The PDK used here is ASAP7 with modified .lib files: the timing, capacitance and power values were changed, while the .lef, .gds and wire RC files are unchanged. All results below are for the modified .lib, and differ from what the original PDK gives.

--- src/rtl/mem_access_seq.sv ---
// mem_access_seq: burst memory-access sequencer running the READ/WRITE + MFC handshake per word with wait-state timeout
module mem_access_seq #(
    parameter int DATA_W    = 16,
    parameter int ADDR_W    = 16,
    parameter int MAX_BURST = 4,
    parameter int LEN_W     = (MAX_BURST > 1) ? $clog2(MAX_BURST) : 1,
    parameter int TIMEOUT   = 15,
    parameter int CNT_W     = (TIMEOUT > 0) ? $clog2(TIMEOUT + 1) : 1
) (
    input  logic              clock,
    input  logic              reset,
    input  logic              req_valid,
    output logic              req_ready,
    input  logic              req_write,
    input  logic [ADDR_W-1:0] req_addr,
    input  logic [LEN_W-1:0]  req_len,
    input  logic [DATA_W-1:0] wr_data,
    output logic              wr_pop,
    output logic              rd_valid,
    output logic [DATA_W-1:0] rd_data,
    output logic              done,
    output logic              error,
    output logic [ADDR_W-1:0] mem_addr,
    output logic [DATA_W-1:0] mem_wdata,
    input  logic [DATA_W-1:0] mem_rdata,
    output logic              read,
    output logic              write,
    input  logic              MFC
);
    typedef enum logic [1:0] {IDLE, WAIT_ACK, RELEASE} state_t;
    localparam logic [LEN_W:0]   MAX_LEN = (LEN_W + 1)'(MAX_BURST - 1);
    localparam logic [CNT_W-1:0] TO_LAST = CNT_W'((TIMEOUT == 0) ? 0 : TIMEOUT - 1);
    state_t state_q, state_d;
    logic ready_q, ready_d, dir_q, dir_d, read_q, read_d, write_q, write_d;
    logic pop_q, pop_d, rv_q, rv_d, done_q, done_d, err_q, err_d;
    logic [LEN_W:0] beats_q, beats_d;
    logic [CNT_W-1:0] wait_q, wait_d;
    logic [ADDR_W-1:0] addr_q, addr_d;
    logic [DATA_W-1:0] wdata_q, wdata_d, rdata_q, rdata_d;
    logic timeout;
    assign timeout = (TIMEOUT != 0) && (wait_q == TO_LAST);
    always_comb begin
        state_d = state_q;
        dir_d   = dir_q;
        read_d  = read_q;
        write_d = write_q;
        pop_d   = 1'b0;
        rv_d    = 1'b0;
        done_d  = 1'b0;
        err_d   = 1'b0;
        beats_d = beats_q;
        wait_d  = wait_q;
        addr_d  = addr_q;
        wdata_d = wdata_q;
        rdata_d = rdata_q;
        case (state_q)
            IDLE: if (req_valid) begin
                dir_d   = req_write;
                beats_d = ({1'b0, req_len} > MAX_LEN) ? MAX_LEN : {1'b0, req_len};
                addr_d  = req_addr;
                wdata_d = wr_data;
                read_d  = !req_write;
                write_d = req_write;
                wait_d  = '0;
                state_d = WAIT_ACK;
            end
            WAIT_ACK: if (MFC) begin
                rdata_d = dir_q ? rdata_q : mem_rdata;
                rv_d    = !dir_q;
                pop_d   = dir_q;
                read_d  = 1'b0;
                write_d = 1'b0;
                wait_d  = '0;
                state_d = RELEASE;
            end else if (timeout) begin
                read_d  = 1'b0;
                write_d = 1'b0;
                done_d  = 1'b1;
                err_d   = 1'b1;
                state_d = IDLE;
            end else begin
                wait_d = wait_q + 1'b1;
            end
            RELEASE: if (!MFC && beats_q != '0) begin
                addr_d  = addr_q + 1'b1;
                wdata_d = wr_data;
                read_d  = !dir_q;
                write_d = dir_q;
                beats_d = beats_q - 1'b1;
                wait_d  = '0;
                state_d = WAIT_ACK;
            end else if (!MFC || timeout) begin
                // MFC stuck high past the limit aborts just like a missing ack
                done_d  = 1'b1;
                err_d   = MFC;
                state_d = IDLE;
            end else begin
                wait_d = wait_q + 1'b1;
            end
            default: state_d = IDLE;
        endcase
        ready_d = (state_d == IDLE);
    end
    always_ff @(posedge clock) begin
        if (reset) begin
            state_q <= IDLE;
            ready_q <= 1'b1;
            dir_q   <= 1'b0;
            read_q  <= 1'b0;
            write_q <= 1'b0;
            pop_q   <= 1'b0;
            rv_q    <= 1'b0;
            done_q  <= 1'b0;
            err_q   <= 1'b0;
            beats_q <= '0;
            wait_q  <= '0;
            addr_q  <= '0;
            wdata_q <= '0;
            rdata_q <= '0;
        end else begin
            state_q <= state_d;
            ready_q <= ready_d;
            dir_q   <= dir_d;
            read_q  <= read_d;
            write_q <= write_d;
            pop_q   <= pop_d;
            rv_q    <= rv_d;
            done_q  <= done_d;
            err_q   <= err_d;
            beats_q <= beats_d;
            wait_q  <= wait_d;
            addr_q  <= addr_d;
            wdata_q <= wdata_d;
            rdata_q <= rdata_d;
        end
    end
    assign req_ready = ready_q;
    assign read      = read_q;
    assign write     = write_q;
    assign wr_pop    = pop_q;
    assign rd_valid  = rv_q;
    assign done      = done_q;
    assign error     = err_q;
    assign mem_addr  = addr_q;
    assign mem_wdata = wdata_q;
    assign rd_data   = rdata_q;
endmodule

--- config.mk ---
export PLATFORM = asap7
export DESIGN_NAME = mem_access_seq
export DESIGN_NICKNAME = d
export VERILOG_FILES = /design/src/rtl/mem_access_seq.sv
export SDC_FILE = /design/constraint.sdc
export NUM_CORES = 1
export LEC_CHECK = 0
export BC_NLDM_LIB_FILES = /design/modified/asap7sc7p5t_AO_RVT_FF_nldm_211120.lib /design/modified/asap7sc7p5t_INVBUF_RVT_FF_nldm_220122.lib /design/modified/asap7sc7p5t_OA_RVT_FF_nldm_211120.lib /design/modified/asap7sc7p5t_SIMPLE_RVT_FF_nldm_211120.lib /design/modified/asap7sc7p5t_SEQ_RVT_FF_nldm_220123.lib
export BUFFER_PORTS_ARGS = -buffer_cell BUFx2_ASAP7_75t_R
export CORE_MARGIN = 2
export CORE_UTILIZATION = 39
export CORNER = BC
export DETAILED_ROUTE_END_ITERATION = 10
export PLACE_DENSITY = 0.74
export SYNTH_ARGS = -nofsm -noshare
export SYNTH_HDL_FRONTEND = slang
export SYNTH_SLANG_ARGS = --single-unit
--- constraint.sdc ---
# times in ps, capacitances in fF
create_clock -name clock -period 449 [get_ports clock]
set_input_delay 22.45 -clock clock [delete_from_list [all_inputs] [get_ports clock]]
set_output_delay 22.45 -clock clock [all_outputs]
set_load 3 [all_outputs]
--- asap7_excerpts/config.mk ---
# Excerpt of asap7/config.mk
# The design's config.mk overrides what is set with ?=.
export DONT_USE_CELLS          = *x1p*_ASAP7* *xp*_ASAP7*
export DONT_USE_CELLS          += SDF* ICG*
export PLACE_DENSITY ?= 0.60
export MIN_ROUTING_LAYER       ?= M2
export MIN_CLK_ROUTING_LAYER   ?= M4
export MAX_ROUTING_LAYER       ?= M7
--- asap7_excerpts/tech.lef ---
# Excerpt of asap7/lef/asap7_tech_1x_201209.lef
LAYER M2
  TYPE ROUTING ;
  DIRECTION HORIZONTAL ;
  WIDTH 0.018 ;
  PITCH 0.045 0.036 ;
END M2
LAYER M3
  TYPE ROUTING ;
  DIRECTION VERTICAL ;
  PITCH 0.036 ;
  WIDTH 0.018 ;
END M3
LAYER M4
  TYPE ROUTING ;
  DIRECTION HORIZONTAL ;
  PITCH 0.048 ;
  WIDTH 0.024 ;
END M4
LAYER M5
  TYPE ROUTING ;
  DIRECTION VERTICAL ;
  PITCH 0.048 ;
  WIDTH 0.024 ;
END M5
LAYER M6
  TYPE ROUTING ;
  DIRECTION HORIZONTAL ;
  PITCH 0.064 ;
  WIDTH 0.032 ;
END M6
LAYER M7
  TYPE ROUTING ;
  DIRECTION VERTICAL ;
  PITCH 0.064 ;
  WIDTH 0.032 ;
  TYPE ROUTING ;
  DIRECTION VERTICAL ;
END M7
# Excerpt of asap7/lef/asap7sc7p5t_28_R_1x_220121a.lef
SITE asap7sc7p5t
  CLASS CORE ;
  SIZE 0.054 BY 0.270 ;
END asap7sc7p5t
--- asap7_excerpts/setRC.tcl ---
# Excerpt of asap7/setRC.tcl
# kohm/um and fF/um, for estimates until the routed wires are extracted.
set_layer_rc -layer M2 -resistance 4.62311E-02 -capacitance 1.84542E-01
set_layer_rc -layer M3 -resistance 3.63251E-02 -capacitance 1.53955E-01
set_layer_rc -layer M4 -resistance 2.03083E-02 -capacitance 1.89434E-01
set_layer_rc -layer M5 -resistance 1.93005E-02 -capacitance 1.71593E-01
set_layer_rc -layer M6 -resistance 1.18619E-02 -capacitance 1.76146E-01
set_layer_rc -layer M7 -resistance 1.25311E-02 -capacitance 1.47030E-01
set_wire_rc -signal -resistance 3.23151E-02 -capacitance 1.73323E-01
set_wire_rc -clock -resistance 5.13971E-02 -capacitance 1.44549E-01
--- asap7_excerpts/modified/cells.lib ---
/* modified .lib (not the original values) */
/* Excerpt of the modified library that the flow read. It holds, for a selection of cell families,
   the type with the most total area after synthesis of run 1. Some cells of the worst setup path
   after layout of run 1 are included. Delay tables are given for some arcs of that path, cut to the
   rows and columns near its slews and loads. Of an arc's conditions, only those that set its delay
   on the path are kept. Further tables are examples, with their first few index points only. All
   files have the units and conditions of the first. Other cells, attributes and tables are omitted.
   */
/* /design/modified/asap7sc7p5t_AO_RVT_FF_nldm_211120.lib (modified) */
library (asap7sc7p5t_AO_RVT_FF_nldm_211120) {
  delay_model : table_lookup;
  capacitive_load_unit (1,ff);
  leakage_power_unit : "1pW";
  time_unit : "1ps";
  voltage_unit : "1V";
  nom_voltage : 0.77;
  lu_table_template (delay_template_7x7_x1) {
    variable_1 : input_net_transition;
    variable_2 : total_output_net_capacitance;
  }
  cell (AO21x1_ASAP7_75t_R) {
    area : 0.08748;
    leakage_power () {
      value : 53.3098;
    }
    pin (Y) {
      direction : output;
      function : "(A1 * A2) + (B)";
      max_capacitance : 46.08;
      timing () {
        related_pin : "A1";
        timing_sense : positive_unate;
        timing_type : combinational;
        cell_rise (delay_template_7x7_x1) {
          index_1 ("5, 10");
          index_2 ("0.72, 1.44");
          values ( \
            "12.4286, 14.7214", \
            "13.3135, 15.6101" \
          );
        }
      }
    }
    pin (A1) {
      direction : input;
      capacitance : 0.880411;
      rise_capacitance : 0.880411;
      fall_capacitance : 0.868468;
    }
    pin (A2) {
      direction : input;
      capacitance : 0.900526;
      rise_capacitance : 0.900526;
      fall_capacitance : 0.900281;
    }
    pin (B) {
      direction : input;
      capacitance : 0.900937;
      rise_capacitance : 0.890082;
      fall_capacitance : 0.900937;
    }
  }
}
/* /design/modified/asap7sc7p5t_INVBUF_RVT_FF_nldm_220122.lib (modified) */
library (asap7sc7p5t_INVBUF_RVT_FF_nldm_211120) {
  lu_table_template (delay_template_7x7_x1) {
    variable_1 : input_net_transition;
    variable_2 : total_output_net_capacitance;
  }
  power_lut_template (power_template_7x7_x1) {
    variable_1 : input_transition_time;
    variable_2 : total_output_net_capacitance;
  }
  cell (BUFx2_ASAP7_75t_R) {
    area : 0.0729;
    leakage_power () {
      value : 63.4944;
    }
    pin (Y) {
      direction : output;
      function : "A";
      max_capacitance : 92.16;
      timing () {
        related_pin : "A";
        timing_sense : positive_unate;
        timing_type : combinational;
        cell_rise (delay_template_7x7_x1) {
          index_1 ("5, 10, 20");
          index_2 ("1.44, 2.88, 5.76");
          values ( \
            "15.5279, 18.3264, 23.2887", \
            "17.3938, 20.1851, 25.1505", \
            "20.7003, 23.4742, 28.427" \
          );
        }
      }
    }
    pin (A) {
      direction : input;
      capacitance : 0.727073;
      rise_capacitance : 0.727073;
      fall_capacitance : 0.72665;
    }
  }
  cell (INVx1_ASAP7_75t_R) {
    area : 0.04374;
    leakage_power () {
      value : 19.8959;
    }
    pin (Y) {
      direction : output;
      function : "!A";
      max_capacitance : 46.08;
      timing () {
        related_pin : "A";
        timing_sense : negative_unate;
        timing_type : combinational;
        cell_rise (delay_template_7x7_x1) {
          index_1 ("80, 160");
          index_2 ("2.88, 5.76");
          values ( \
            "42.4257, 60.5689", \
            "57.4163, 82.1724" \
          );
        }
      }
      internal_power () {
        related_pin : "A";
        rise_power (power_template_7x7_x1) {
          index_1 ("5, 10, 20");
          index_2 ("0.72, 1.44");
          values ( \
            "0.101474, 0.104509", \
            "0.0977022, 0.0995287", \
            "0.0990197, 0.0997334" \
          );
        }
      }
    }
    pin (A) {
      direction : input;
      capacitance : 0.704227;
      rise_capacitance : 0.704188;
      fall_capacitance : 0.704227;
    }
  }
}
/* /design/modified/asap7sc7p5t_OA_RVT_FF_nldm_211120.lib (modified) */
library (asap7sc7p5t_OA_RVT_FF_nldm_211120) {
  lu_table_template (delay_template_7x7_x1) {
    variable_1 : input_net_transition;
    variable_2 : total_output_net_capacitance;
  }
  power_lut_template (power_template_7x7_x1) {
    variable_1 : input_transition_time;
    variable_2 : total_output_net_capacitance;
  }
  cell (OA211x2_ASAP7_75t_R) {
    area : 0.11664;
    leakage_power () {
      value : 70.3168;
    }
    pin (Y) {
      direction : output;
      function : "(A1 * B * C) + (A2 * B * C)";
      max_capacitance : 92.16;
      timing () {
        related_pin : "B";
        timing_sense : positive_unate;
        timing_type : combinational;
        when : "(A1 * !A2 * C)";
        cell_rise (delay_template_7x7_x1) {
          index_1 ("10, 20");
          index_2 ("1.44, 2.88, 5.76");
          values ( \
            "28.5664, 32.4734, 38.9726", \
            "31.4701, 35.3778, 41.8715" \
          );
        }
      }
      internal_power () {
        related_pin : "C";
        when : "(!A1 * A2 * B)";
        rise_power (power_template_7x7_x1) {
          index_1 ("5, 10, 20");
          index_2 ("1.44, 2.88");
          values ( \
            "0.193497, 0.198555", \
            "0.191702, 0.19659", \
            "0.189475, 0.193604" \
          );
        }
      }
    }
    pin (A1) {
      direction : input;
      capacitance : 0.595283;
      rise_capacitance : 0.590303;
      fall_capacitance : 0.595283;
    }
    pin (A2) {
      direction : input;
      capacitance : 0.627461;
      rise_capacitance : 0.627074;
      fall_capacitance : 0.627461;
    }
    pin (B) {
      direction : input;
      capacitance : 0.480719;
      rise_capacitance : 0.480719;
      fall_capacitance : 0.47332;
    }
    pin (C) {
      direction : input;
      capacitance : 0.491987;
      rise_capacitance : 0.491987;
      fall_capacitance : 0.483056;
    }
  }
  cell (OA31x2_ASAP7_75t_R) {
    area : 0.2187;
    pin (Y) {
      direction : output;
      function : "(A1 * B1) + (A2 * B1) + (A3 * B1)";
      max_capacitance : 92.16;
      timing () {
        related_pin : "A1";
        timing_sense : positive_unate;
        timing_type : combinational;
        cell_rise (delay_template_7x7_x1) {
          index_1 ("40, 80, 160");
          index_2 ("23.04, 46.08, 92.16");
          values ( \
            "84.0936, 125.627, 208.4", \
            "94.8814, 136.5, 219.239", \
            "109.883, 151.624, 234.533" \
          );
        }
      }
    }
    pin (A1) {
      direction : input;
      capacitance : 1.07454;
      rise_capacitance : 1.0546;
      fall_capacitance : 1.07454;
    }
    pin (A2) {
      direction : input;
      capacitance : 1.07928;
      rise_capacitance : 1.06178;
      fall_capacitance : 1.07928;
    }
    pin (A3) {
      direction : input;
      capacitance : 1.27456;
      rise_capacitance : 1.27456;
      fall_capacitance : 1.27281;
    }
    pin (B1) {
      direction : input;
      capacitance : 0.61178;
      rise_capacitance : 0.61178;
      fall_capacitance : 0.603504;
    }
  }
}
/* /design/modified/asap7sc7p5t_SIMPLE_RVT_FF_nldm_211120.lib (modified) */
library (asap7sc7p5t_SIMPLE_RVT_FF_nldm_250407) {
  lu_table_template (delay_template_7x7) {
    variable_1 : input_net_transition;
    variable_2 : total_output_net_capacitance;
  }
  cell (AND3x1_ASAP7_75t_R) {
    area : 0.08748;
    cell_leakage_power : 57.3892;
    leakage_power () {
      value : 57.3892;
    }
    pin (Y) {
      direction : output;
      function : "(A * B * C)";
      max_capacitance : 46.08;
      timing () {
        related_pin : "A";
        timing_sense : positive_unate;
        timing_type : combinational;
        cell_rise (delay_template_7x7) {
          index_1 ("5, 10, 20");
          index_2 ("0.72, 1.44, 2.88");
          values ( \
            "14.912, 17.3356, 21.474", \
            "16.1008, 18.5109, 22.6429", \
            "18.4573, 20.8801, 25.0251" \
          );
        }
      }
    }
    pin (A) {
      direction : input;
      capacitance : 0.653322;
      rise_capacitance : 0.652422;
      fall_capacitance : 0.653322;
    }
    pin (B) {
      direction : input;
      capacitance : 0.612447;
      rise_capacitance : 0.612447;
      fall_capacitance : 0.601276;
    }
    pin (C) {
      direction : input;
      capacitance : 0.645417;
      rise_capacitance : 0.645417;
      fall_capacitance : 0.633478;
    }
  }
  cell (MAJx2_ASAP7_75t_R) {
    area : 0.13122;
    cell_leakage_power : 68.8392;
    leakage_power () {
      value : 68.8392;
    }
    pin (Y) {
      direction : output;
      function : "(A * B) + (A * C) + (B * C)";
      max_capacitance : 92.16;
      timing () {
        related_pin : "A";
        timing_sense : positive_unate;
        timing_type : combinational;
        cell_rise (delay_template_7x7) {
          index_1 ("5, 10, 20");
          index_2 ("1.44, 2.88, 5.76");
          values ( \
            "18.5878, 21.4636, 26.3833", \
            "20.2033, 23.0747, 27.9823", \
            "23.399, 26.2618, 31.158" \
          );
        }
      }
    }
    pin (A) {
      direction : input;
      capacitance : 0.66669;
      rise_capacitance : 0.66669;
      fall_capacitance : 0.666381;
    }
    pin (B) {
      direction : input;
      capacitance : 1.26321;
      rise_capacitance : 1.25205;
      fall_capacitance : 1.26321;
    }
    pin (C) {
      direction : input;
      capacitance : 1.08783;
      rise_capacitance : 1.08526;
      fall_capacitance : 1.08783;
    }
  }
  cell (NAND2x1_ASAP7_75t_R) {
    area : 0.08748;
    cell_leakage_power : 64.9903;
    leakage_power () {
      value : 64.9903;
    }
    pin (Y) {
      direction : output;
      function : "(!A) + (!B)";
      max_capacitance : 46.08;
      timing () {
        related_pin : "A";
        timing_sense : negative_unate;
        timing_type : combinational;
        cell_rise (delay_template_7x7) {
          index_1 ("5, 10, 20");
          index_2 ("0.72, 1.44, 2.88");
          values ( \
            "6.5917, 8.29362, 11.6019", \
            "7.98488, 9.69697, 13.0278", \
            "10.4502, 12.4873, 15.9494" \
          );
        }
      }
    }
    pin (A) {
      direction : input;
      capacitance : 1.12214;
      rise_capacitance : 1.12214;
      fall_capacitance : 1.08712;
    }
    pin (B) {
      direction : input;
      capacitance : 1.12377;
      rise_capacitance : 1.1221;
      fall_capacitance : 1.12377;
    }
  }
  cell (NOR2x1_ASAP7_75t_R) {
    area : 0.08748;
    cell_leakage_power : 23.3952;
    leakage_power () {
      value : 23.3952;
    }
    pin (Y) {
      direction : output;
      function : "(!A * !B)";
      max_capacitance : 46.08;
      timing () {
        related_pin : "A";
        timing_sense : negative_unate;
        timing_type : combinational;
        cell_rise (delay_template_7x7) {
          index_1 ("5, 10, 20");
          index_2 ("0.72, 1.44");
          values ( \
            "10.5712, 13.5144", \
            "12.47, 15.5072", \
            "14.9163, 18.5374" \
          );
        }
      }
    }
    pin (A) {
      direction : input;
      capacitance : 1.49253;
      rise_capacitance : 1.44227;
      fall_capacitance : 1.49253;
    }
    pin (B) {
      direction : input;
      capacitance : 1.51274;
      rise_capacitance : 1.51274;
      fall_capacitance : 1.51006;
    }
  }
  cell (OR2x2_ASAP7_75t_R) {
    area : 0.08748;
    cell_leakage_power : 85.4392;
    leakage_power () {
      value : 85.4392;
    }
    pin (Y) {
      direction : output;
      function : "(A) + (B)";
      max_capacitance : 92.16;
      timing () {
        related_pin : "B";
        timing_sense : positive_unate;
        timing_type : combinational;
        cell_rise (delay_template_7x7) {
          index_1 ("160, 320");
          index_2 ("1.44, 2.88");
          values ( \
            "41.5979, 45.0887", \
            "51.7251, 55.7234" \
          );
        }
      }
    }
    pin (A) {
      direction : input;
      capacitance : 0.57986;
      rise_capacitance : 0.567126;
      fall_capacitance : 0.57986;
    }
    pin (B) {
      direction : input;
      capacitance : 0.577762;
      rise_capacitance : 0.577762;
      fall_capacitance : 0.577186;
    }
  }
  cell (XNOR2x2_ASAP7_75t_R) {
    area : 0.16038;
    cell_leakage_power : 89.5317;
    leakage_power () {
      value : 89.5317;
    }
    pin (Y) {
      direction : output;
      function : "(A * B) + (!A * !B)";
      max_capacitance : 92.16;
      timing () {
        related_pin : "A";
        timing_sense : non_unate;
        timing_type : combinational;
        cell_rise (delay_template_7x7) {
          index_1 ("5, 10, 20");
          index_2 ("1.44, 2.88, 5.76");
          values ( \
            "18.0397, 20.0123, 23.5539", \
            "19.0449, 21.0222, 24.5603", \
            "20.8042, 22.779, 26.3262" \
          );
        }
      }
    }
    pin (A) {
      direction : input;
      capacitance : 1.09306;
      rise_capacitance : 1.08659;
      fall_capacitance : 1.09306;
    }
    pin (B) {
      direction : input;
      capacitance : 1.02448;
      rise_capacitance : 1.02448;
      fall_capacitance : 0.927399;
    }
  }
}
/* /design/modified/asap7sc7p5t_SEQ_RVT_FF_nldm_220123.lib (modified) */
library (asap7sc7p5t_SEQ_RVT_FF_nldm_220123) {
  lu_table_template (delay_template_7x7) {
    variable_1 : input_net_transition;
    variable_2 : total_output_net_capacitance;
  }
  power_lut_template (passive_power_template_7x1) {
    variable_1 : input_transition_time;
  }
  cell (DFFHQNx1_ASAP7_75t_R) {
    area : 0.2916;
    leakage_power () {
      value : 164.261;
    }
    pin (QN) {
      direction : output;
      function : "IQN";
      max_capacitance : 46.08;
      timing () {
        related_pin : "CLK";
        timing_sense : non_unate;
        timing_type : rising_edge;
        cell_fall (delay_template_7x7) {
          index_1 ("20, 40, 80");
          index_2 ("11.52, 23.04, 46.08");
          values ( \
            "90.298, 125.716, 195.16", \
            "95.3801, 130.815, 200.258", \
            "102.091, 137.552, 207" \
          );
        }
      }
    }
    pin (CLK) {
      direction : input;
      capacitance : 0.52723;
      rise_capacitance : 0.522623;
      fall_capacitance : 0.52723;
      internal_power () {
        when : "(!D * !QN)";
        fall_power (passive_power_template_7x1) {
          index_1 ("5, 10, 20");
          values ( \
            "0.569352, 0.564756, 0.560666" \
          );
        }
      }
    }
    pin (D) {
      direction : input;
      capacitance : 0.627563;
      rise_capacitance : 0.627563;
      fall_capacitance : 0.625449;
    }
    ff (IQN,IQNN) {
      clocked_on : "CLK";
      next_state : "!D";
    }
  }
}
The following results are with the modified .lib, not the original.
# --- After elaboration in Yosys (flattened, before gate mapping) ---
# Index checks and enable logic that the tools add are counted.
# Widths: inputs -> output; s select.
totals:
  out_inout_bits: 55
  ff_bits: 65
  input_bits: 55
op_classes:
  eq_ne: 8
  addsub: 3
  bitwise: 3
  mux: 37
  reduce_logical: 16
ops:
  columns: ["cell", "count"]
  rows:
  - ["$mux 16", 4]
  - ["$pmux 16 s2", 2]
  - ["$mux 4", 5]
  - ["$add 16x1->16 const B", 1]
  - ["$mux 1", 12]
  - ["$pmux 4 s3", 1]
  - ["$mux 2", 5]
  - ["$ne 3x3->1 const B", 3]
  - ["$reduce_and 4->1", 2]
  - ["$mux 3", 2]
  - ["$pmux 1 s3", 2]
  - ["$pmux 2 s3", 1]
  - ["$pmux 3 s2", 1]
  - ["$reduce_and 3->1", 2]
  - ["$reduce_bool 3->1", 2]
  - ["$add 4x1->4 const B", 1]
  - ["$eq 4x4->1 const B", 1]
  - ["$logic_not 2->1", 2]
  - ["$ne 2x2->1 const B", 2]
  - ["$pmux 1 s2", 2]
  - ["$logic_not 1->1", 3]
  - ["$not 1->1", 3]
  - ["$reduce_or 3->1", 1]
  - ["$sub 3x1->3 const B", 1]
  - ["other kinds (6)", 6]

# --- Depth between registers and ports, before layout ---
# Gate-level depths: netlist of run 1.
depth:
  word_depth: 6
  mapped_depth: 8
  mapped_depth_nobuf: 5

# --- Worst setup path after synthesis of run 1 ---
# OpenSTA, ideal clock, no wires.
synth_timing:
  path_type: "reg2reg"
  start: "reg addr_q[0], in the netlist mem_addr[0]"
  end: "reg addr_q[10], in the netlist mem_addr[10]"
  stages_incl_launch_ff: 6
  setup_slack_ps: 193.5
  path_buffers: 0
  t_arrival_ps: 236.7
  period_less_slack_ps: 255.5
  path_cell_list: "DFFHQNx1 -> OR4x2 -> OR3x1 -> OA211x2 -> OR4x1 -> AOI21x1"
synth_between:
  elab_chain_cells: 3
synth_lines:
  columns: ["element", "line_no", "text"]
  rows:
  - ["from (decl)", "38", "logic [ADDR_W-1:0] addr_q, addr_d;"]
  - ["from (signal assigned)", "132", "addr_q <= addr_d;"]
  - ["$add 16x1->16", "85", "addr_d = addr_q + 1'b1;"]
  - ["$mux 16", "84", "RELEASE: if (!MFC && beats_q != '0) begin"]
  - ["$pmux 16 s2", "56", "case (state_q)"]
# Every way passes these cells. The select of a mux whose other input is x is not followed.
# A chain may end at the register's enable or synchronous reset.

# --- Worst setup path in the final report of run 1 ---
layout_timing:
  start: "reg state_q[0]"
  end: "reg wdata_q[10], in the netlist mem_wdata[10]"
layout_between:
  elab_chain_cells: 3
layout_lines:
  columns: ["element", "line_no", "text"]
  rows:
  - ["from (decl)", "33", "state_t state_q, state_d;"]
  - ["from (signal assigned)", "121", "state_q <= state_d;"]
  - ["$eq 2x2->1 or $logic_not 2->1 (tied branches)", "56", null]
  - ["$ne 2x2->1 (no line) or $reduce_bool 2->1 (tied branches)", null, null]
  - ["$reduce_and 3->1 (no line)", null, null]
  - ["to (signal assigned)", "133", "wdata_q <= wdata_d;"]
  - ["to (decl)", "39", "logic [DATA_W-1:0] wdata_q, wdata_d, rdata_q, rdata_d;"]
# Parallel ways exist; a longest one is shown, timed or not.

# --- Cells and area after synthesis of run 1, for the excerpt's cell types ---
synth_cell_usage:
  columns: ["cell", "count", "area_um2"]
  rows:
  - ["DFFHQNx1", 65, 18.954]
  - ["OA211x2", 40, 4.666]
  - ["INVx1", 72, 3.149]
  - ["NAND2x1", 34, 2.974]
  - ["AO21x1", 30, 2.624]
  - ["OR2x2", 19, 1.662]
  - ["BUFx2", 19, 1.385]
  - ["AND3x1", 15, 1.312]
  - ["NOR2x1", 13, 1.137]
  - ["OA31x2", 2, 0.437]
  - ["XNOR2x2", 2, 0.321]
  - ["MAJx2", 1, 0.131]
  - ["other types (21)", 89, 9.987]
  - ["total", 401, 48.741]

# --- Worst setup path after layout of run 1, arc by arc ---
# Extracted parasitics: loads include the wires, and delays are computed at the effective capacitance, not at the whole load.
layout_launch:
  path_type: "reg2reg"
  launch_clk_at_ps: 59.8
layout_arcs:
  columns: ["cell", "arc", "edges", "input_wire_delay_ps", "input_slew_ps", "fanout", "load_cap_fF", "cell_delay_ps", "t_out_ps"]
  rows:
  - ["DFFHQNx1", "CLK to QN", "rise to fall", 0.0, 22.6, 13, 12.80, 94.0, 153.8]
  - ["INVx1", "A to Y", "fall to rise", 1.9, 97.1, 4, 3.37, 48.9, 204.6]
  - ["OA31x2", "A1 to Y", "rise to rise", 0.3, 61.8, 39, 38.07, 113.6, 318.5]
  - ["OR2x2", "B to Y", "rise to rise", 11.1, 173.3, 1, 0.53, 40.2, 369.9]
  - ["OA211x2", "B to Y", "rise to rise", 0.0, 12.4, 1, 0.73, 27.3, 397.2]
layout_path_end:
  t_arrival_ps: 397.3
  required_ps: 495.3
  setup_slack_ps: 98.0

The following results are with the modified .lib, not the original.
==> flow_metrics.py, run 1 <==
metrics = {
    "synth": {
        "synth-warning-count": 1,
        "synth_top_area_share_pct": 38.89,
        "synth_seq_cells": 65,
        "synth_common_cells": "72 x INVx1, 65 x DFFHQNx1, 40 x OA211x2, 34 x NAND2x1, 30 x AO21x1",
        "ys.flop_type": "DFFHQNx1",
        "syn-cell-area_um2": 48.74,
        "yosysMostFrequentCell": "INVx1",
        "synth.avg_cell_area_um2": 0.1215,
        "synth_top_cell_by_area": "DFFHQNx1",
        "synth_nets": 456,
        "syn_inst": 401,
        "async_flop_share_pct": 0,
        "synth_area_leaders": "DFFHQNx1 39%, OA211x2 9.6%, INVx1 6.5%",
        "synthDistinctLibCells": 33,
        "ys_seq_area_share_pct": 38.89,
    },
    "cells_and_area": {
        "nFillCells": 598,
        "postLayoutCoreUtil_pct": 52.37,
        "diodes": 0,
        "layout-drive-gt1-share_pct": 47.01,
        "stdcell_area_um2": 62.91,
        "fin_nets": 601,
        "area_delta_synth_final_pct": 29.08,
    },
    "placement": {
        "gp_congestion": 0.5429,
        "post-dp-hpwl_um": 876.5,
        "dpl_cell_area_um2": 56.95,
        "numPortBuffers": 109,
        "dp_slack_ps": 108.4,
    },
    "timing": {
        "max_freq_mhz": 2849,
        "setup_viol": 0,
        "fin_crit_ps": 351.0,
        "finalSetupTns_ps": 0,
        "finalCritPeriodShare_pct": 78.18,
        "whs_ps": 0.2193,
        "tightestPinTransition_ps": 173.3,
        "finalHoldViolCount": 0,
        "worst_clock_skew_ps": 3.500,
        "rsz0062_at_grt": "false",
        "relSlewSlack_pct": 45.84,
        "worst_slack_ps": 97.99,
        "drv_slew": 0,
    },
    "drt": {
        "antenna_left": 0,
        "wl_m3_um": 521,
        "dr_wl_m4_um": 174,
        "drc": 0,
        "routed_wl_um": 1222,
        "detail_route.wl_per_cell_um": 1.937,
        "m2_length_um": 467,
        "routed.top_layer": "M5",
        "first_pass_iters": 4,
        "vias": 4121,
        "post_drt_via_cell_ratio": 6.531,
        "first_iter_violations": 139,
    },
    "power_and_ir_drop": {
        "p_leak_uw": 0.03084,
        "p_per_area_nw_per_um2": 8678,
        "ir_drop_mv": 4.569,
    },
    "worst_setup_path": {
        "cp-end-kind": "flop",
        "cpPeakStageDelay_ps": 114,
        "critical_path_arrival_ps": 397,
        "critPathBufInv": 1,
        "startpoint_type": "flop",
        "crit_fanout": 39,
        "path_cells": "INVx1 > OA31x2 > OR2x2 > OA211x2",
        "ff2ff_setup_slack_ps": 98,
        "crit_family": "compound AO/OA/AOI/OAI gates",
        "cp_slowest_cell": "OA31x2",
        "required_ps": 495,
        "path_class": "flop to flop",
    },
    "flow_run": {
        "max_cap_viol_count": 0,
    },
    "floorplan": {
        "fp.dieH_um": 15.18,
        "initial_utilization_pct": 40.57,
        "die_area_um2": 230.4,
        "row_count": 40,
        "die_width_um": 15.18,
        "pin_count": 110,
        "core-area_um2": 120.1,
    },
    "grt": {
        "grt_pass1_vias": 3737,
        "grt_pass1_wl_um": 1883,
        "track_usage_pct": 6.207,
        "grt_max_degree": 40,
        "grt-ovfl-total": 0,
    },
    "clock_network": {
        "htreeDepth": 3,
        "cts_sinks": 65,
        "cts_hold_buffers": 37,
        "numCtsBuffers": 9,
        "cts_buffer_depth": 2,
        "cts_resized": 0,
        "cts-root-buf": "BUFx4",
        "clk-insertion-delay-late_ps": 60,
        "post-cts-setup-buffers": 0,
        "path_clk_slew_ps": 23,
        "cts_tree": "done",
    },
    "hold_path": {
        "holdCritPathClass": "primary input to flop",
    },
    "run_status": {
        "status": "finished, final reports clean",
    },
}
## where the power goes
group	internal [µW]	switching [µW]	total (µW)
Combinational	64.5	72.0	137
Clock	110	98.8	209
Sequential	186	14.0	200
Total	361	185	546
## flip-flops by register name, summed over array words and instances, names as in the netlist
signal,cells
req_ready,1
write,1
rd_valid,1
error,1
wr_pop,1
mem_addr,16
state_q,2
read,1
rd_data,16
dir_q,1
beats_q,3
done,1
wait_q,4
mem_wdata,16
## placed cells by master, fill, tap and decap left out, types with 2 or more instances in the layout
| cell | count |
|---|---|
| BUFx4 | 9 |
| NAND2x1 | 34 |
| NOR3x1 | 2 |
| AOI211x1 | 2 |
| OR2x2 | 19 |
| BUFx2 | 159 |
| AND3x1 | 15 |
| OA31x2 | 2 |
| DFFHQNx1 | 65 |
| INVx1 | 71 |
| XNOR2x2 | 2 |
| BUFx3 | 3 |
| OR5x1 | 2 |
| AO32x1 | 2 |
| INVx3 | 3 |
| OA211x2 | 40 |
| OR4x1 | 6 |
| AND2x2 | 4 |
| NOR2x1 | 13 |
| AOI21x1 | 10 |
| AND4x1 | 7 |
| BUFx16f | 2 |
| OAI21x1 | 6 |
| AO21x1 | 30 |
| OR3x1 | 17 |
| OA21x2 | 8 |
| AO221x1 | 6 |
| NAND3x1 | 2 |
## logic make-up after synthesis
logic type | synth area share, %
buf+inv | 11.43
fa+ha+maj | 0.2692
xor+xnor | 0.6581
flops | 38.89
simple gates | 23.06
compound gates | 25.70
## through the flow
stage	cells	power [µW]
6_report	631	546.0
3_5_place_dp	565	332.6
5_1_grt	631	562.0
2_1_floorplan	401	297.5
3_3_place_gp	565	331.3
4_1_cts	618	545.5
## cell type report
| cell class | count | area [µm²] | area share [%] |
|---|---|---|---|
| flip-flops and latches | 65 | 18.95 | 30.13 |
| clock buffers | 12 | 1.706 | 2.711 |
| inverters | 73 | 3.237 | 5.145 |
| repair buffers | 162 | 11.85 | 18.84 |
| well taps | 80 | 2.333 | 3.708 |
| clock inverters | 4 | 0.6124 | 0.9733 |
| multi-input cells | 235 | 24.22 | 38.49 |
## worst register-to-register path: stages (launching register included)
cell and delay, ps:
DFFHQNx1 94, INVx1 51, OA31x2 114, OR2x2 51, OA211x2 27
## path summary, 6_finish.rpt
path	startpoint	to	cells past startpoint
setup / recovery	state_q[0]	mem_wdata[10]	4
hold reg to reg	mem_addr[10]	mem_addr[10]	1
hold / removal	reset	mem_addr[6]	3
setup reg to reg	state_q[0]	mem_wdata[10]	4
## layer usage
metal | vias to the layer above | global-route usage [%]
M4 | 45 | 3.961
M2 | 2155 | 13.90
M1 | 1640 | -
M7 | - | 0
M6 | 0 | 0
M3 | 281 | 10.71
M5 | 0 | 2.055
No activity file was read; power rests on OpenSTA's default activity.
==> inputs of run 2 (changes only) <==
- clock period: 449 -> 340 ps (I/O delays scaled with it)
The following results are with the modified .lib, not the original.
==> flow_metrics.py, run 2 (synthesis gave the netlist of run 1 again) <==
metrics = {
    "run_status": {
        "status": "finished, final reports clean",
    },
    "worst_setup_path": {
        "critical_path_arrival_ps": 342,
        "ff2ff_setup_slack_ps": 43,
        "crit_fanout": 20,
        "required_ps": 385,
        "startpoint_type": "flop",
        "path_class": "flop to flop",
        "cp-end-kind": "flop",
    },
    "timing": {
        "fin_crit_ps": 297.2,
        "setup_viol": 0,
        "tightestPinTransition_ps": 122.5,
        "relSlewSlack_pct": 61.70,
        "finalSetupTns_ps": 0,
        "whs_ps": 2.885,
        "drv_slew": 0,
        "worst_clock_skew_ps": 3.809,
        "rsz0062_at_grt": "false",
        "max_freq_mhz": 3365,
        "finalCritPeriodShare_pct": 87.41,
        "finalHoldViolCount": 0,
    },
    "power_and_ir_drop": {
        "p_leak_uw": 0.03142,
        "ir_drop_mv": 5.555,
        "finalPower_uw": 679.2,
        "p_per_area_nw_per_um2": 10650,
    },
    "cells_and_area": {
        "fin_nets": 620,
        "final_common_cell": "BUFx2",
        "area_delta_synth_final_pct": 30.84,
        "nFillCells": 598,
        "diodes": 0,
        "layout_common_cells": "170 x BUFx2, 72 x INVx1, 65 x DFFHQNx1",
        "layout-drive-gt1-share_pct": 48.51,
    },
    "drt": {
        "post_drt_via_cell_ratio": 6.351,
        "detail_route.wl_per_cell_um": 1.852,
        "vias": 4122,
        "first_pass_iters": 3,
        "first_iter_violations": 149,
        "drc": 0,
        "antenna_left": 0,
        "routed_wl_um": 1202,
    },
    "floorplan": {
        "pin_count": 110,
        "fp.dieH_um": 15.18,
        "core-area_um2": 120.1,
        "die_area_um2": 230.4,
        "die_width_um": 15.18,
        "row_count": 40,
        "initial_utilization_pct": 40.57,
    },
    "clock_network": {
        "cts_buffer_depth": 2,
        "cts-root-buf": "BUFx4",
        "cts_sinks": 65,
        "cts_resized": 0,
        "numCtsBuffers": 9,
        "cts_tree": "done",
        "clk-insertion-delay-late_ps": 58,
        "path_clk_slew_ps": 20,
        "htreeDepth": 3,
        "post-cts-setup-buffers": 0,
    },
    "grt": {
        "grt-ovfl-total": 0,
        "grt_pass1_vias": 3811,
        "grt_pass1_wl_um": 1874,
        "grt_max_degree": 34,
        "track_usage_pct": 6.131,
    },
    "hold_path": {
        "holdCritPathClass": "primary input to flop",
    },
    "placement": {
        "numPortBuffers": 109,
        "post-dp-hpwl_um": 901.3,
        "gp_congestion": 0.5679,
    },
    "flow_run": {
        "max_cap_viol_count": 0,
    },
}
==> run 2: cell types whose count changed in the layout (fill, tap and decap cells not counted), moves of 2 or more <==
cell	delta
BUFx16f	-2
BUFx2	+11
BUFx8	+2
BUFx3	+8
==> run 2: path summary, 6_finish.rpt <==
path / from / cells after the start / end
worst max-delay path: state_q[1] / 6 / mem_addr[15]
worst min-delay path: req_write / 4 / write
worst max register to register: state_q[1] / 6 / mem_addr[15]
worst min register to register: mem_addr[10] / 1 / mem_addr[10]
==> run 2: timing repair <==
action | CTS | global route
hold buffers | 60 | 1
setup endpoints to repair | 0 | 0
hold endpoints to repair | 37 | 1
==> run 2: cell type report <==
type	instances	area, µm²	share of cell area (%)
Multi-Input combinational cell	235	24.22	37.97
Clock buffer	13	1.560	2.446
Tap cell	80	2.333	3.658
Clock inverter	2	0.1166	0.1829
Timing Repair Buffer	181	13.36	20.94
Sequential cell	65	18.95	29.72
Inverter	73	3.237	5.075
==> run 2: worst max-delay path, stage by stage, from the launching register on <==
cell and delay [ps]:
DFFHQNx1 88, INVx3 36, NAND2x1 45, BUFx3 44
OR3x1 30, AO21x1 18, AOI21x1 10
==> run 2: power by group <==
part	switching (µW)	internal, µW
Combinational	97.5	88.7
Clock	107	123
Sequential	17.4	246
==> run 2: per-layer routing <==
| layer | global-route usage [%] | wire length, µm | vias to the layer above |
|---|---|---|---|
| M4 | 2.881 | 142 | 48 |
| M6 | 0 | 0 | 0 |
| M3 | 10.88 | 506 | 245 |
| M7 | 0 | 0 | - |
| M2 | 14.16 | 498 | 2152 |
| M5 | 2.197 | 54 | 0 |
| M1 | - | - | 1677 |
==> run 2: through the flow <==
step / util, % / area [µm²] / cells / worst slack (ps)
3_5_place_dp: 47.99 / 57.65 / 573 / 54.24
6_report: 53.08 / 63.77 / 649 / 42.81
3_3_place_gp: 47.99 / 57.65 / 573 / 60.51
2_1_floorplan: - / 48.74 / 401 / 84.45
5_1_grt: 53.08 / 63.77 / 649 / 36.74
4_1_cts: 53.02 / 63.70 / 648 / 50.22
==> inputs of run 3 (changes only) <==
- CAP_MARGIN: default -> 0
- CORE_UTILIZATION: 39 -> 35
- PLACE_DENSITY: 0.74 -> 0.69
The following results are with the modified .lib, not the original.
==> flow_metrics.py, run 3 (synthesis gave the netlist of run 1 again) <==
metrics = {
    "drt": {
        "vias": 4139,
        "first_iter_violations": 130,
        "routed_wl_um": 1221,
        "first_pass_iters": 4,
        "antenna_left": 0,
        "drc": 0,
        "detail_route.wl_per_cell_um": 1.867,
        "post_drt_via_cell_ratio": 6.329,
    },
    "clock_network": {
        "clk-insertion-delay-late_ps": 60,
        "cts_resized": 0,
        "cts_buffer_depth": 2,
        "htreeDepth": 3,
        "cts_hold_buffers": 61,
        "post-cts-setup-buffers": 0,
        "cts-root-buf": "BUFx4",
        "cts_sinks": 65,
        "numCtsBuffers": 9,
        "path_clk_slew_ps": 21,
        "cts_tree": "done",
    },
    "floorplan": {
        "die_area_um2": 249.6,
        "row_count": 43,
        "initial_utilization_pct": 35.83,
        "fp.dieH_um": 15.80,
        "core-area_um2": 136.0,
        "die_width_um": 15.80,
        "pin_count": 110,
    },
    "power_and_ir_drop": {
        "p_leak_uw": 0.03155,
        "pwr-share-comb_pct": 26.9,
        "swShare_pct": 33.29,
        "p_per_area_nw_per_um2": 10850,
        "finalPower_uw": 694.8,
        "clockPowerShare_pct": 35.2,
        "p_int_uw": 463.5,
        "sequentialPowerShare_pct": 37.9,
        "ir_drop_mv": 3.515,
        "p_sw_uw": 231.3,
    },
    "grt": {
        "grt_pass1_vias": 3689,
        "grt_pass1_wl_um": 1879,
        "track_usage_pct": 5.820,
        "grt-ovfl-total": 0,
        "grt_max_degree": 53,
    },
    "worst_setup_path": {
        "path_cells": "NAND3x1 > OA31x2 > BUFx6f > OR2x2 > OA211x2",
        "crit_fanout": 36,
        "path_class": "flop to flop",
        "startpoint_type": "flop",
        "cp_slowest_cell": "DFFHQNx1",
        "cp-end-kind": "flop",
        "required_ps": 385,
        "cpPeakStageDelay_ps": 90,
        "critical_path_arrival_ps": 343,
    },
    "cells_and_area": {
        "nFillCells": 673,
        "area_delta_synth_final_pct": 31.38,
        "diodes": 0,
        "postLayoutCoreUtil_pct": 47.07,
        "regArea_um2": 18.95,
        "fin_nets": 618,
        "layout-drive-gt1-share_pct": 48.59,
        "multi_input_area_um2": 24.22,
        "final_common_cell": "BUFx2",
        "layout_common_cells": "171 x BUFx2, 71 x INVx1, 65 x DFFHQNx1",
    },
    "timing": {
        "finalCritPeriodShare_pct": 87.63,
        "tightestPinTransition_ps": 194.1,
        "rsz0062_at_grt": "false",
        "whs_ps": 2.333,
        "finalSetupTns_ps": 0,
        "fin_crit_ps": 297.9,
        "max_freq_mhz": 3356,
        "relSlewSlack_pct": 39.34,
        "drv_slew": 0,
        "setup_viol": 0,
        "worst_clock_skew_ps": 4.074,
        "finalHoldViolCount": 0,
    },
    "placement": {
        "post-dp-hpwl_um": 878.1,
        "gp_congestion": 0.5642,
        "numPortBuffers": 109,
    },
    "flow_run": {
        "max_cap_viol_count": 0,
    },
    "hold_path": {
        "holdCritPathClass": "primary input to flop",
    },
    "run_status": {
        "status": "finished, final reports clean",
    },
}
## run 3: cell types whose count changed in the layout (fill, tap and decap cells not counted), sizes merged
cell | before | now
INV | 75 | 76
BUF | 194 | 192
## run 3: through the flow
step,setup WS (ps),instance area [µm²],instances
3_5_place_dp,56.75,57.68,576
5_1_grt,38.15,64.04,654
6_report,42.07,64.04,654
4_1_cts,51.59,63.96,653
2_1_floorplan,84.45,48.74,401
3_3_place_gp,60.72,57.68,576
## run 3: path summary, 6_finish.rpt
path,startpoint,endpoint,slack [ps],depth (start not counted)
worst max register to register,state_q[1],mem_wdata[9],42,5
worst min-delay path,req_addr[15],mem_addr[15],2,5
worst max-delay path,state_q[1],mem_wdata[9],42,5
worst min register to register,mem_addr[10],mem_addr[10],57,1
## run 3: critical path, delay by kind of cell, from the launching register on
family | cells | cell delay [ps]
simple gates | 2 | 70
buf+inv | 1 | 29
flops | 1 | 90
compound gates | 2 | 72
## run 3: power groups by stage
| stage | Combinational (µW) | Clock (µW) | Sequential [µW] |
|---|---|---|---|
| after floorplan | 124 | 0 | 269 |
| after global placement | 168 | 0 | 272 |
| after detailed placement | 169 | 0 | 272 |
| after CTS | 187 | 248 | 264 |
| after global routing | 196 | 257 | 265 |
| final | 187 | 244 | 264 |
## run 3: area by class of cell
cell class / instances / share of cell area [%]
inverters: 73 / 5.055
clock inverters: 3 / 0.3871
well taps: 86 / 3.916
multi-input cells: 235 / 37.82
flip-flops and latches: 65 / 29.60
clock buffers: 13 / 2.482
repair buffers: 179 / 20.74
## run 3: layer usage
metal / share of wire (%) / wire length (µm) / GRT usage, % / vias up
M5: 5.2 / 64 / 2.296 / 0
M2: 42 / 517 / 14.17 / 2137
M3: 40 / 484 / 9.526 / 277
M6: 0 / 0 / 0 / 0
M4: 13 / 154 / 2.825 / 51
M7: 0 / 0 / 0 / -
M1: - / - / - / 1674
